**config.mk**
```make
export PLATFORM = asap7
export DESIGN_NAME = dm_access_ctrl
export DESIGN_NICKNAME = d
export VERILOG_FILES = /design/src/rtl/dm_access_ctrl.sv
export SDC_FILE = /design/constraint.sdc
export NUM_CORES = 1
export LEC_CHECK = 0
export BUFFER_PORTS_ARGS = -buffer_cell BUFx2_ASAP7_75t_R
export CAP_MARGIN = 25
export CELL_PAD_IN_SITES_DETAIL_PLACEMENT = 1
export CELL_PAD_IN_SITES_GLOBAL_PLACEMENT = 1
export CORE_MARGIN = 1
export CORE_UTILIZATION = 42
export CORNER = TC
export DETAILED_ROUTE_END_ITERATION = 16
export PLACE_DENSITY = 0.84
export SLEW_MARGIN = 10
export SYNTH_ARGS = -nofsm -noshare
export SYNTH_HDL_FRONTEND = slang
export SYNTH_SLANG_ARGS = --single-unit
```
**constraint.sdc**
```tcl
# times in ps, capacitances in fF
create_clock -name clk -period 409 [get_ports clk]
set_input_delay 40.9 -clock clk [delete_from_list [all_inputs] [get_ports clk]]
set_output_delay 40.9 -clock clk [all_outputs]
set_load 1 [all_outputs]
```
**src/rtl/dm_access_ctrl.sv**
```systemverilog
// dm_access_ctrl: M-stage data-memory initiator, one valid/ready transaction per load/store.
// Optional feature macro DM_RESP_BYPASS_EN: forward the load response in its arrival cycle.
module dm_access_ctrl (
  input  logic        clk,
  input  logic        rst,
  input  logic        IM_stall,
  input  logic [4:0]  M_op,
  input  logic [2:0]  M_func3,
  input  logic [31:0] M_aluOut,
  input  logic [31:0] M_rs2_data,
  output logic        DM_stall,
  output logic [31:0] M_ReadData,
  output logic        dm_req_valid,
  input  logic        dm_req_ready,
  output logic        dm_req_we,
  output logic [31:0] dm_req_addr,
  output logic [3:0]  dm_req_wstrb,
  output logic [31:0] dm_req_wdata,
  input  logic        dm_resp_valid,
  input  logic [31:0] dm_resp_rdata
);

  localparam logic [4:0] OP_LOAD  = 5'b00000;
  localparam logic [4:0] OP_STORE = 5'b01000;

  typedef enum logic [1:0] {IDLE, REQ, WAIT, DONE} state_e;

  state_e      state_q, state_d;
  logic [31:0] rdata_q, rdata_d;
  logic        isLoad_q;
  logic [2:0]  func3_q;
  logic [1:0]  off_q;
  logic        reqWe_q;
  logic [31:0] reqAddr_q, reqWdata_q;
  logic [3:0]  reqWstrb_q;

  logic        isLoad, isStore, issue;
  logic [1:0]  off;
  logic [3:0]  stWstrb, issueWstrb;
  logic [31:0] stWdata, issueWdata, issueAddr, respFmt;

  function automatic logic [31:0] formatLoad(input logic [2:0] f3, input logic [1:0] o,
                                             input logic [31:0] w);
    logic [7:0]  b;
    logic [15:0] h;
    b = w[{o, 3'b000} +: 8];
    h = w[{o[1], 4'b0000} +: 16];
    case (f3)
      3'b000:  formatLoad = {{24{b[7]}}, b};
      3'b001:  formatLoad = {{16{h[15]}}, h};
      3'b100:  formatLoad = {24'b0, b};
      3'b101:  formatLoad = {16'b0, h};
      default: formatLoad = w;
    endcase
  endfunction

  // Gating with rst keeps the port quiet while the pipeline registers are being cleared.
  assign isLoad  = !rst && (M_op == OP_LOAD);
  assign isStore = !rst && (M_op == OP_STORE);
  assign issue   = (state_q == IDLE) && (isLoad || isStore);
  assign off     = M_aluOut[1:0];
  assign respFmt = formatLoad(func3_q, off_q, dm_resp_rdata);

  always_comb begin
    stWstrb = 4'b1111;
    stWdata = M_rs2_data;
    case (M_func3[1:0])
      2'b00: begin
        stWstrb = 4'b0001 << off;
        stWdata = {4{M_rs2_data[7:0]}};
      end
      2'b01: begin
        stWstrb = 4'b0011 << {off[1], 1'b0};
        stWdata = {2{M_rs2_data[15:0]}};
      end
      default: ;
    endcase
  end

  assign issueAddr  = {M_aluOut[31:2], 2'b00};
  assign issueWstrb = isStore ? stWstrb : 4'b0000;
  assign issueWdata = isStore ? stWdata : 32'h0;

  always_comb begin
    dm_req_valid = 1'b0;
    dm_req_we    = 1'b0;
    dm_req_addr  = 32'h0;
    dm_req_wstrb = 4'b0000;
    dm_req_wdata = 32'h0;
    if (issue) begin
      dm_req_valid = 1'b1;
      dm_req_we    = isStore;
      dm_req_addr  = issueAddr;
      dm_req_wstrb = issueWstrb;
      dm_req_wdata = issueWdata;
    end else if (state_q == REQ) begin
      dm_req_valid = 1'b1;
      dm_req_we    = reqWe_q;
      dm_req_addr  = reqAddr_q;
      dm_req_wstrb = reqWstrb_q;
      dm_req_wdata = reqWdata_q;
    end
  end

  always_comb begin
    state_d  = state_q;
    rdata_d  = rdata_q;
    DM_stall = 1'b0;
    case (state_q)
      IDLE: begin
        if (isLoad || isStore) begin
          DM_stall = 1'b1;
          state_d  = dm_req_ready ? WAIT : REQ;
        end
      end
      REQ: begin
        DM_stall = 1'b1;
        if (dm_req_ready) state_d = WAIT;
      end
      WAIT: begin
        DM_stall = 1'b1;
        if (dm_resp_valid) begin
          if (isLoad_q) rdata_d = respFmt;
          state_d = DONE;
`ifdef DM_RESP_BYPASS_EN
          DM_stall = 1'b0;
          if (!IM_stall) state_d = IDLE;
`endif
        end
      end
      DONE: begin
        if (!IM_stall) state_d = IDLE;
      end
      default: state_d = IDLE;
    endcase
  end

`ifdef DM_RESP_BYPASS_EN
  assign M_ReadData = (state_q == WAIT && dm_resp_valid && isLoad_q) ? respFmt : rdata_q;
`else
  assign M_ReadData = rdata_q;
`endif

  // The request is snapshotted at issue so it stays stable however long ready is held off.
  always_ff @(posedge clk or posedge rst) begin
    if (rst) begin
      state_q    <= IDLE;
      rdata_q    <= 32'h0;
      isLoad_q   <= 1'b0;
      func3_q    <= 3'b000;
      off_q      <= 2'b00;
      reqWe_q    <= 1'b0;
      reqAddr_q  <= 32'h0;
      reqWstrb_q <= 4'b0000;
      reqWdata_q <= 32'h0;
    end else begin
      state_q <= state_d;
      rdata_q <= rdata_d;
      if (issue) begin
        isLoad_q   <= isLoad;
        func3_q    <= M_func3;
        off_q      <= off;
        reqWe_q    <= isStore;
        reqAddr_q  <= issueAddr;
        reqWstrb_q <= issueWstrb;
        reqWdata_q <= issueWdata;
      end
    end
  end

endmodule

```
# Word level (Yosys, flattened, before mapping)
# Cells that the tools add are included.
dict set report classes {
  add_sub_neg 0
  n_eq_ne 12
  magnitude_cmp 0
  n_bitwise 0
  shifts 4
  n_reduce_logical 12
  mux 23
  div_mod_pow 0
  multipliers 0
}
# operator n
set op_table {}
lappend op_table {{$mux W32} 5}
lappend op_table {{$pmux W32 S4} 1}
lappend op_table {{$pmux W32 S2} 1}
lappend op_table {{$shiftx A32 B6 Y16} 1}
lappend op_table {{$shiftx A32 B6 Y8} 1}
lappend op_table {{$mux W4} 3}
lappend op_table {{$mux W2} 5}
lappend op_table {{$pmux W2 S4} 1}
lappend op_table {{$pmux W4 S2} 1}
lappend op_table {{$eq A3 B3 Y1 const B} 2}
lappend op_table {{$ne A2 B2 Y1 const B} 3}
lappend op_table {{$eq A5 B4 Y1 const B} 1}
lappend op_table {{$logic_not A5 Y1} 1}
lappend op_table {{$mux W1} 5}
lappend op_table {{$eq A2 B1 Y1 const B} 2}
lappend op_table {{$eq A2 B2 Y1 const B} 2}
lappend op_table {{$logic_not A2 Y1} 2}
lappend op_table {{$reduce_and A4 Y1} 1}
lappend op_table {{$shl A1 B2 Y4 const A} 1}
lappend op_table {{$shl A2 B2 Y4 const A} 1}
lappend op_table {{$eq A3 B1 Y1 const B} 1}
lappend op_table {{$logic_and A1 B1 Y1} 3}
lappend op_table {{$logic_not A3 Y1} 1}
lappend op_table {{$reduce_and A3 Y1} 1}
lappend op_table {{other kinds (5)} 5}
dict set report word_totals {
  output_inout_bits 103
  regBits 107
  memories 0
  mem_bits_rw 0
  mem_bits_ro 0
  latch_bits 0
}

# Longest topological paths before layout
# Gate-level depths: netlist of run 1.
dict set report depth {
  word_depth 5
  mapped_depth 7
  depth_no_buf 4
}

# Least setup slack after synthesis of run 1
# No wires, ideal clock.
dict set report synth_timing {
  kind {input to output}
  start {in rst}
  end {out dm_req_wdata[24]}
  required_time_ps 368.1
  arrival_ps 223.3
  path_buffers 3
  cell_stages 7
  slack_ps 144.8
  path_cell_list {OR5x1 > BUFx6f > OR2x2 > BUFx6f > BUFx12f > OR3x1 > OAI21x1}
}
dict set report synth_via {
  elab_chain_len 5
  word_cells_on_any_way 7
}
# element line_no
set synth_lines {}
lappend synth_lines {{start: declaration} 5} ;# input logic rst,
lappend synth_lines {{$logic_not A1 Y1 (no source line) *} --}
lappend synth_lines {{$logic_and A1 B1 Y1 (on tied branches)} {58, 59}}
lappend synth_lines {{$logic_or A1 B1 Y1} 60} ;# assign issue = (state_q == IDLE) && (isLoad || isStore);
lappend synth_lines {{$logic_and A1 B1 Y1} 60}
lappend synth_lines {{$mux W32 *} 90} ;# if (issue) begin
lappend synth_lines {{end: declaration} 18} ;# output logic [31:0] dm_req_wdata,
# Every way passes the cells marked *; elsewhere a longest branch is shown, timed or not.

# Worst setup path in the final report of run 1
dict set report layout_timing {
  start {reg state_q[1]}
  end {out dm_req_wstrb[0]}
}
dict set report layout_via {
  elab_chain_len 3
  word_cells_on_any_way 5
}
# element line_no
set layout_lines {}
lappend layout_lines {{start: declaration} 28} ;# state_e state_q, state_d;
lappend layout_lines {{start signal: assignment} 157} ;# state_q <= state_d;
lappend layout_lines {{$eq A2 B1 Y1 / $logic_not A2 Y1 (equally long branches)} {96, 60}}
lappend layout_lines {{$mux W4 / $logic_and A1 B1 Y1 (equally long branches)} {96, 60}}
lappend layout_lines {{$mux W4 *} 90}
lappend layout_lines {{end: declaration} 17} ;# output logic [3:0] dm_req_wstrb,
# Marks and branches as above.

==> flow_metrics.env, run 1 <==
export IMPL_run_status="complete, no violations"
export IMPL_post_detailed_route_drc_marker_count=0
export IMPL_area_growth_syn_to_layout_pct=24.4
export IMPL_post_dr_vias_cell=7.20
export IMPL_dp_hpwl_microns=1930
export IMPL_clock_sinks=107
export IMPL_yosys_warnings=1
export IMPL_rr_startpoint="off_q[1]"
export IMPL_grt_setup_unrepaired="false"
export IMPL_timing_critical_path_fanout_max=40
export IMPL_setup_reg_to_reg_worst_slack_ps=91
export IMPL_cp_start_kind="register"
export IMPL_post_drt_wl_per_cell_microns=2.30
export IMPL_die_width_microns=17.5
export IMPL_report_final_slew_viol_count=0
export IMPL_worst_slew_pin_tran_ps=167
export IMPL_clock_tree_root_cell="BUFx4"
export IMPL_max_cap_violations=0
export IMPL_finalCritPeriodShare=0.946
export IMPL_drive_gt1_frac=0.439
export IMPL_syn_instance_count=731
export IMPL_synth_sequential_area_ratio=0.404
export IMPL_power_per_cell_area_nw_per_um2=12900
export IMPL_clk_latency_ps=70
export IMPL_ioPinCount=212
export IMPL_cts_root_to_sink_buffers=2
export IMPL_worstHoldPathType="input pin to register"
export IMPL_most_common_cell_after_layout_fill_and_taps_aside="BUFx2"
export IMPL_first_iter_violations=241
export IMPL_dpl_cell_count=1111
export IMPL_p_int_mw=0.996
export IMPL_startpoint="state_q[1]"
export IMPL_grt_start_max_net_pins=67
export IMPL_final_cell_mix="BUFx2 (252), DFFASRHQNx1 (107), TIEHIx1 (107)"
export IMPL_comb_power_share=0.508
export IMPL_power_mw=1.62
export IMPL_h_tree_depth=3
export IMPL_track_usage=0.105
export IMPL_cts_inserted_buffers=9
export IMPL_worstSetupEndpointType="primary output"
export IMPL_timing_worst_setup_path_type="register to primary output"
export IMPL_cp_required_ps=368
export IMPL_p_leak_nw=91.5
export IMPL_fp_dieArea_sq_um=305
export IMPL_clock_tree_from_tritoncts="done"
export IMPL_timing_critical_path_to="dm_req_wstrb[0]"
export IMPL_max_freq_mhz=2580
export IMPL_finalHoldViolations=0
export IMPL_first_global_vias=7987
export IMPL_p_switching_mw=0.620
export IMPL_first_pass_iters=4
export IMPL_floorplan_rows=56
export IMPL_swShare=0.384
export IMPL_power_share_clock=0.109
export IMPL_ys_types=36
export IMPL_final_antenna_net_count=0
export IMPL_route_final_wire_length_microns=2690
export IMPL_count_of_port_buffers_added_during_placement=209
export IMPL_grt_pass1_wl_microns=4160
export IMPL_diodes_inserted=0
export IMPL_setup_tns_ps=0
export IMPL_slew_headroom=0.477
export IMPL_synth_area_sq_um=100
export IMPL_post_cts_setup_buffers=0
export IMPL_die_height_microns=17.5
export IMPL_final_util=0.537
export IMPL_synthesis_area_per_instance_sq_um=0.137
export IMPL_post_route_min_period_ps=387
export IMPL_starting_density_of_the_core=0.431
export IMPL_power_share_sequential=0.384
export IMPL_vias=8422
export IMPL_finalSetupViolCount=0
export IMPL_max_vdd_ir_drop_mv=3.94
export IMPL_clkSlewWorstSetupHoldPaths_ps=32
export IMPL_post_cts_resize_count=0
export IMPL_cts_hold_fix_buffers=38
export IMPL_layoutNonFillerInstCount=1169
export IMPL_gp_congestion=0.555
export IMPL_worst_r2r_cell_count=6
export IMPL_coreArea_sq_um=233
export IMPL_gr_total_overflow=0
export IMPL_ys_seq_elements=107
export IMPL_skew_ps=7.30
export IMPL_crit_arrival_ps=346
export IMPL_design_final_nets=1161
export IMPL_worst_r2r_endpoint="M_ReadData[28]"
-- how the worst min path moves through the flow --
stage / startpoint / end / slack, ps / depth (start not counted)
3_5_place_dp: reqWe_q / reqWe_q / 59 / 1
6_report: M_rs2_data[31] / reqWdata_q[31] / 5 / 4
3_3_place_gp: reqWe_q / reqWe_q / 59 / 1
2_1_floorplan: M_rs2_data[1] / reqWdata_q[1] / 47 / 1
4_1_cts: M_rs2_data[26] / reqWdata_q[26] / 2 / 4
5_1_grt: M_aluOut[22] / reqAddr_q[22] / 0.4 / 3
-- critical path, stage by stage, from the launching register on --
cell and delay (ps):
DFFASRHQNx1 87, BUFx3 56, NAND2x1 37, BUFx3 43
OAI22x1 18, BUFx2 26
-- sequential cells by signal, indices dropped and copies added, names as in the netlist --
signal      flops
M_ReadData     32
reqWdata_q     32
reqAddr_q      30
reqWstrb_q      4
func3_q         3
off_q           2
state_q         2
isLoad_q        1
reqWe_q         1
-- metrics by stage --
step / cell area [sq um] / hold slack, ps / worst slack, ps
6_report: 125 / 5.29 / 21.9
5_1_grt: 125 / 0.415 / 6.80
4_1_cts: 125 / 2.09 / 23.6
3_5_place_dp: 120 / 59.4 / 80.2
3_3_place_gp: 120 / 58.8 / 82.3
2_1_floorplan: 105 / 47.3 / 83.0
-- cells by family after synthesis --
family / synth area share
compound gates: 0.328
buf+inv: 0.0924
flops: 0.404
other cells: 0.000871
simple gates: 0.174
-- layout make-up --
class / instances / area [sq um]
Fill cell: 1721 / 108
Multi-Input combinational cell: 477 / 50.5
Sequential cell: 107 / 40.6
Timing Repair Buffer: 272 / 20.5
Tie cell: 109 / 4.77
Inverter: 76 / 3.37
Tap cell: 112 / 3.27
Clock buffer: 11 / 1.20
Clock inverter: 5 / 0.744
-- metal layers --
layer | GRT usage | vias up | wire, microns
M7 | 0 | - | 0
M6 | 0 | 0 | 0
M5 | 0.0318 | 0 | 114
M4 | 0.0381 | 123 | 289
M3 | 0.212 | 519 | 1320
M2 | 0.234 | 4680 | 964
M1 | - | 3100 | -
-- power groups by stage --
| stage | sequential, mW | combinational [mW] | clock [mW] |
|---|---|---|---|
| after floorplan | 0.611 | 0.630 | 0 |
| after global placement | 0.628 | 0.805 | 0 |
| after detailed placement | 0.630 | 0.814 | 0 |
| after CTS | 0.620 | 0.822 | 0.178 |
| after global routing | 0.629 | 0.863 | 0.187 |
| final | 0.620 | 0.820 | 0.176 |
-- synth_stat cells (all sizes together) --
cell type  number  area (sq um)
AND2           23          2.01
AND3           48          4.20
AND4            2         0.204
AO21           53          4.64
AO211           1         0.233
AO22            7          1.01
AO221          27          3.94
AO31            7          1.63
AO32           21          2.45
AOI21           1         0.117
AOI221          1         0.204
BUF            69          5.93
DFFASRHQN     107          40.6
INV            76          3.34
NAND2          54          4.72
NAND3           1         0.160
NOR2           45          3.94
OA21           83          8.47
OA211          17          1.98
OA22           25          3.65
OA221           3         0.700
OAI21          29          3.38
OAI22           4         0.583
OR2             8         0.700
OR3            14          1.22
OR4             2         0.219
OR5             1         0.117
TIEHI           1        0.0437
TIELO           1        0.0437
Note: power is estimated with default switching activity, not from simulation.
==> run 2, diff against run 1 <==
Settings changed: ABC_AREA set to 1.
==> run 2 against run 1 <==
Against the previous run:
- the flow now finishes with violations (setup timing)
- count of clock-buffer cells in the layout did not move
- combinational power rose by 8.8%
- worst hold slack got worse by 2.2 ps
- total power rose by 6.8%
- sequential power rose by 6.6%
- largest power group unchanged
==> flow_metrics.env, run 2 <==
export IMPL_run_status="finished with violations"
export IMPL_violations_in_the_final_reports="setup timing"
export IMPL_fp_dieArea_sq_um=305
export IMPL_max_cap_violations=0
export IMPL_yosys_warnings=1
export IMPL_route_final_wire_length_microns=2590
export IMPL_synth_most_common_cell="OAI21x1"
export IMPL_setup_reg_to_reg_worst_slack_ps=50
export IMPL_clock_sinks=107
export IMPL_cp_start_kind="register"
export IMPL_postSynth_topFlopCell="DFFASRHQNx1"
export IMPL_post_route_min_period_ps=428
export IMPL_synthesis_area_per_instance_sq_um=0.136
export IMPL_post_dr_vias_cell=6.71
export IMPL_final_cell_mix="BUFx2 (273), OAI21x1 (156), DFFASRHQNx1 (107), TIEHIx1 (107), INVx1 (75)"
export IMPL_yosys_area_top_type_share=0.403
export IMPL_ys_seq_elements=107
export IMPL_finalHoldViolations=0
export IMPL_largest_family_of_logic_cells_by_synthesized_area="compound AO/OA/AOI/OAI gates"
export IMPL_first_global_vias=7947
export IMPL_wl_m3_microns=1270
export IMPL_grt_start_max_net_pins=73
export IMPL_grt_setup_unrepaired="true"
export IMPL_cpMaxStageDelayCell="DFFASRHQNx1"
export IMPL_synth_compound_gate_area_share=0.326
export IMPL_floorplan_rows=57
export IMPL_slew_headroom=0.395
export IMPL_synthDominantAreaCellType="DFFASRHQNx1"
export IMPL_ys_types=23
export IMPL_synth_commonest_cells="OAI21x1 (156), DFFASRHQNx1 (107), NAND2x1 (78)"
export IMPL_finalWorstSetupSlack_ps=-19.0
export IMPL_gr_total_overflow=0
export IMPL_coreArea_sq_um=238
export IMPL_max_freq_mhz=2340
export IMPL_rr_startpoint="state_q[0]"
export IMPL_post_detailed_route_drc_marker_count=0
export IMPL_h_tree_depth=3
export IMPL_timing_critical_path_fanout_max=72
export IMPL_die_width_microns=17.5
export IMPL_syn_instance_count=738
export IMPL_post_drt_wl_per_cell_microns=2.13
export IMPL_crit_chain="NAND2x1 -> INVx1 -> AND3x2 -> BUFx24 -> NAND2x2 -> OAI21x1 -> BUFx2"
export IMPL_synth_area_sq_um=101
export IMPL_first_iter_violations=143
export IMPL_synth_simple_gate_area_frac=0.180
export IMPL_timing_hold_worst_path_depth=4
export IMPL_area_growth_syn_to_layout_pct=28.0
export IMPL_hold_start="M_rs2_data[20]"
export IMPL_worst_r2r_cell_count=8
export IMPL_route_m4_wl_microns=262
export IMPL_track_usage=0.103
export IMPL_placedInstanceArea_sq_um=120
export IMPL_cts_root_to_sink_buffers=2
export IMPL_most_common_cell_after_layout_fill_and_taps_aside="BUFx2"
export IMPL_skew_ps=5.36
export IMPL_synth_sequential_area_ratio=0.403
export IMPL_dp_hpwl_microns=1860
export IMPL_die_height_microns=17.5
export IMPL_post_synth_fa_ha_maj_area_fraction=0
export IMPL_finalSetupViolCount=17
export IMPL_drive_gt1_frac=0.374
export IMPL_crit_arrival_ps=387
export IMPL_cts_inserted_buffers=9
export IMPL_final_antenna_net_count=0
export IMPL_finalCritPeriodShare=1.05
export IMPL_layoutNonFillerInstCount=1211
export IMPL_ioPinCount=212
export IMPL_finalInstanceArea_sq_um=129
export IMPL_hold_path_endpoint="reqWdata_q[20]"
export IMPL_p_leak_nw=95.5
export IMPL_worst_slew_pin_tran_ps=194
export IMPL_count_of_port_buffers_added_during_placement=209
export IMPL_pre_cts_ws_ps=58.0
export IMPL_drt_m2_wl_microns=943
export IMPL_worstHoldPathType="input pin to register"
export IMPL_clkSlewWorstSetupHoldPaths_ps=34
export IMPL_design_final_nets=1201
export IMPL_clk_latency_ps=69
export IMPL_clock_tree_from_tritoncts="done"
export IMPL_cpPeakStageDelay_ps=69
export IMPL_power_mw=1.73
export IMPL_cp_required_ps=368
export IMPL_vias=8127
export IMPL_gp_congestion=0.544
export IMPL_synth_xor_xnor_area_share=0.00160
export IMPL_dpl_cell_count=1129
export IMPL_clock_tree_root_cell="BUFx4"
export IMPL_starting_density_of_the_core=0.423
export IMPL_worst_r2r_endpoint="M_ReadData[27]"
export IMPL_timing_worst_setup_path_type="register to primary output"
export IMPL_max_vdd_ir_drop_mv=4.61
export IMPL_worstSetupEndpointType="primary output"
export IMPL_first_pass_iters=3
export IMPL_grt_pass1_wl_microns=4110
export IMPL_diodes_inserted=0
export IMPL_power_per_cell_area_nw_per_um2=13400
export IMPL_report_final_slew_viol_count=0
export IMPL_netlist_top_cells_area="DFFASRHQNx1 (40%), OAI21x1 (18%), NAND2x1 (6.8%), AOI21x1 (6.7%), AND2x2 (4.2%)"
export IMPL_synth_async_sr_flop_share=1.00
==> run 2: logic make-up (layout without fill, tap and decap cells) <==
| family | Yosys count | count (layout) |
|---|---|---|
| other | 2 | 109 |
| XOR/XNOR | 1 | 1 |
| flip-flops | 107 | 107 |
| AND/OR/NAND/NOR | 204 | 204 |
| AO/OA/AOI/OAI | 291 | 291 |
| buffers and inverters | 133 | 385 |
==> run 2: area by class of cell <==
class,count,area (sq um)
clock buffer,11,1.20
fill,1768,109
clock inverter,5,1.12
tie,109,4.77
multi-input combinational,496,52.0
timing repair buffer,291,22.2
sequential,107,40.6
tap,114,3.32
inverter,78,3.50
==> run 2: critical path, delay by kind of cell, from the launching register on <==
kind / cells / cell delay [ps]
simple gates: 3 / 101
flops: 1 / 69
buf+inv: 3 / 72
compound gates: 1 / 16
==> run 2: what timing repair did <==
action | 4_1_cts | 5_1_grt
endpoints found under the hold margin | 61 | 0
hold buffers | 63 | 0
pin swaps | 0 | 3
resized for setup | 4 | 23
setup endpoints to repair | 32 | 32
setup buffers | 0 | 3
==> run 2: report_power, final <==
group | switching [mW] | internal (mW)
clock network | 0.112 | 0.0604
registers | 0.117 | 0.544
logic | 0.480 | 0.412
==> run 2: metal layers <==
layer | track usage | part of all wire | vias to the layer above
M7 | 0 | 0 | -
M6 | 0 | 0 | 0
M5 | 0.0281 | 0.043 | 0
M4 | 0.0359 | 0.10 | 121
M3 | 0.206 | 0.49 | 487
M2 | 0.236 | 0.36 | 4480
M1 | - | - | 3039
==> run 2: stage by stage <==
| stage | TNS, ps | hold slack (ps) | util |
|---|---|---|---|
| after CTS | -2.07 | 1.99 | 0.535 |
| after floorplan | 0 | 48.1 | - |
| after global routing | -172 | 0.796 | 0.541 |
| after detailed placement | 0 | 60.0 | 0.506 |
| after global placement | 0 | 59.5 | 0.506 |
| final | -186 | 3.08 | 0.541 |
==> run 2: how the worst max path moves through the flow <==
| stage | depth (start not counted) | to | start |
|---|---|---|---|
| final | 7 | dm_req_addr[2] | state_q[0] |
| after global routing | 7 | dm_req_addr[31] | state_q[0] |
| after CTS | 7 | dm_req_addr[2] | state_q[1] |
| after detailed placement | 8 | M_ReadData[27] | state_q[0] |
| after global placement | 8 | M_ReadData[25] | state_q[0] |
| after floorplan | 1 | M_ReadData[0] | rst |
==> run 3, diff against run 2 <==
Clock period 409 ps to 480 ps, I/O delays scaled along.
==> run 3 against run 2 <==
Against the previous run:
- the flow still finishes with violations (setup timing)
- wire length fell by 1.7%
- clock skew fell by 0.26 ps
- die area did not move
- flip-flop and latch count did not move
- register-to-register slack improved by 82 ps
- combinational power fell by 16%
- non-clock buffer count fell by 13
- final cell count fell by 1.1%
- global-route usage fell by 0.22 points
- largest power group unchanged
- highest routed layer unchanged
==> flow_metrics.env, run 3 (synthesis gave the netlist of run 2 again) <==
export IMPL_fp_dieArea_sq_um=305
export IMPL_cpMaxStageDelayCell="DFFASRHQNx1"
export IMPL_floorplan_rows=57
export IMPL_violations_in_the_final_reports="setup timing"
export IMPL_skew_ps=5.10
export IMPL_post_route_min_period_ps=484
export IMPL_vias=7941
export IMPL_grt_start_max_net_pins=73
export IMPL_crit_arrival_ps=436
export IMPL_ioPinCount=212
export IMPL_finalWorstSetupSlack_ps=-3.63
export IMPL_count_of_port_buffers_added_during_placement=209
export IMPL_slew_headroom=0.305
export IMPL_dpl_cell_count=1125
export IMPL_power_mw=1.46
export IMPL_post_dr_vias_cell=6.63
export IMPL_area_growth_syn_to_layout_pct=26.1
export IMPL_starting_density_of_the_core=0.423
export IMPL_final_antenna_net_count=0
export IMPL_clock_tree_from_tritoncts="done"
export IMPL_layoutNonFillerInstCount=1198
export IMPL_design_final_nets=1188
export IMPL_worstSetupEndpointType="primary output"
export IMPL_post_detailed_route_drc_marker_count=0
export IMPL_cts_inserted_buffers=9
export IMPL_timing_critical_path_fanout_max=72
export IMPL_run_status="finished with violations"
export IMPL_worst_slew_pin_tran_ps=222
export IMPL_track_usage=0.101
export IMPL_finalSetupViolCount=4
export IMPL_max_vdd_ir_drop_mv=3.34
export IMPL_cts_root_to_sink_buffers=2
export IMPL_gp_congestion=0.548
export IMPL_dp_hpwl_microns=1850
export IMPL_final_cell_mix="BUFx2 (262), OAI21x1 (156), DFFASRHQNx1 (107), TIEHIx1 (107)"
export IMPL_coreArea_sq_um=238
export IMPL_finalCritPeriodShare=1.01
export IMPL_power_per_cell_area_nw_per_um2=11500
export IMPL_gr_total_overflow=0
export IMPL_startpoint="state_q[1]"
export IMPL_hold_start="M_rs2_data[7]"
export IMPL_route_final_wire_length_microns=2540
export IMPL_crit_chain="NAND2x1 -> INVx1 -> AND3x1 -> BUFx6f -> NAND2x1 -> OAI21x1 -> BUFx2"
export IMPL_clkSlewWorstSetupHoldPaths_ps=34
export IMPL_max_freq_mhz=2070
export IMPL_timing_worst_setup_path_type="register to primary output"
export IMPL_max_cap_violations=0
export IMPL_diodes_inserted=0
export IMPL_cp_common_cell="NAND2x1"
export IMPL_drive_gt1_frac=0.351
export IMPL_cp_required_ps=432
export IMPL_most_common_cell_after_layout_fill_and_taps_aside="BUFx2"
export IMPL_clk_latency_ps=69
export IMPL_clock_tree_root_cell="BUFx4"
export IMPL_post_drt_wl_per_cell_microns=2.12
export IMPL_p_leak_nw=92.6
export IMPL_finalInstanceArea_sq_um=127
export IMPL_first_pass_iters=4
export IMPL_h_tree_depth=3
export IMPL_cp_start_kind="register"
export IMPL_clock_sinks=107
export IMPL_first_global_vias=7877
export IMPL_finalHoldViolations=0
export IMPL_die_width_microns=17.5
export IMPL_final_util=0.534
export IMPL_grt_pass1_wl_microns=4010
export IMPL_placedInstanceArea_sq_um=120
export IMPL_rr_startpoint="state_q[1]"
export IMPL_report_final_slew_viol_count=0
export IMPL_first_iter_violations=155
export IMPL_die_height_microns=17.5
export IMPL_worstHoldPathType="input pin to register"
export IMPL_cpPeakStageDelay_ps=87
run 3: cell types whose count changed in the layout (fill, tap and decap cells not counted), moves of 2 or more:
| cell | change |
|---|---|
| BUFx2 | -11 |
| BUFx3 | -2 |
| BUFx4 | -2 |
| CKINVDCx5p33 | -2 |
| INVx6 | +2 |
| NAND2x1 | +15 |
| NAND2x2 | -15 |
run 3: critical path, delay by kind of cell (launching register included):
kind                   cells  cell delay (ps)
DFF                        1               87
buffers and inverters      3               78
AOI/OAI and AO/OA          1               20
and+or+nand+nor            3              122
run 3: area by class of cell:
cell class,count,area (sq um)
fillers,1748,111
multi-input cells,496,51.1
tie cells,109,4.77
clock inverters,7,1.15
repair buffers,278,21.5
flip-flops and latches,107,40.6
well taps,114,3.32
clock buffers,9,0.919
inverters,78,3.48
run 3: layer usage:
metal / global-route usage / vias up / routed length, microns
M7: 0 / - / 0
M5: 0.0335 / 0 / 116
M3: 0.205 / 481 / 1270
M2: 0.226 / 4331 / 896
M4: 0.0305 / 116 / 254
M6: 0 / 0 / 0
M1: - / 3013 / -
run 3: stage by stage:
step	setup slack (ps)	hold WS, ps	TNS (ps)
after global routing	-10.6	0.379	-46.4
after floorplan	147	55.2	0
after CTS	12.6	0.380	0
after detailed placement	94.5	60.1	0
final	-3.63	3.62	-7.76
after global placement	101	59.6	0
run 3: worst paths after layout:
| kind | end | slack, ps | cells past startpoint |
|---|---|---|---|
| min reg2reg | reqAddr_q[12] | 58 | 1 |
| max | dm_req_addr[9] | -4 | 7 |
| max in group asynchronous | reqAddr_q[13] | 325 | 7 |
| min | reqWdata_q[7] | 4 | 3 |
| max reg2reg | reqAddr_q[9] | 132 | 6 |
| min in group asynchronous | reqWdata_q[29] | 9 | 4 |
run 3: repair_timing:
action                                  in CTS  in global routing
setup buffers                                0                  2
endpoints found under the hold margin       49                 12
hold buffers                                49                  4
resized for setup                            0                  2
endpoints found under the setup margin       0                 25
run 3: report_power, final:
group	total [mW]	internal [mW]	leakage (nW)	switching (mW)
Combinational	0.753	0.348	70.4	0.405
Clock	0.144	0.0437	1.98	0.100
Sequential	0.565	0.463	20.2	0.101
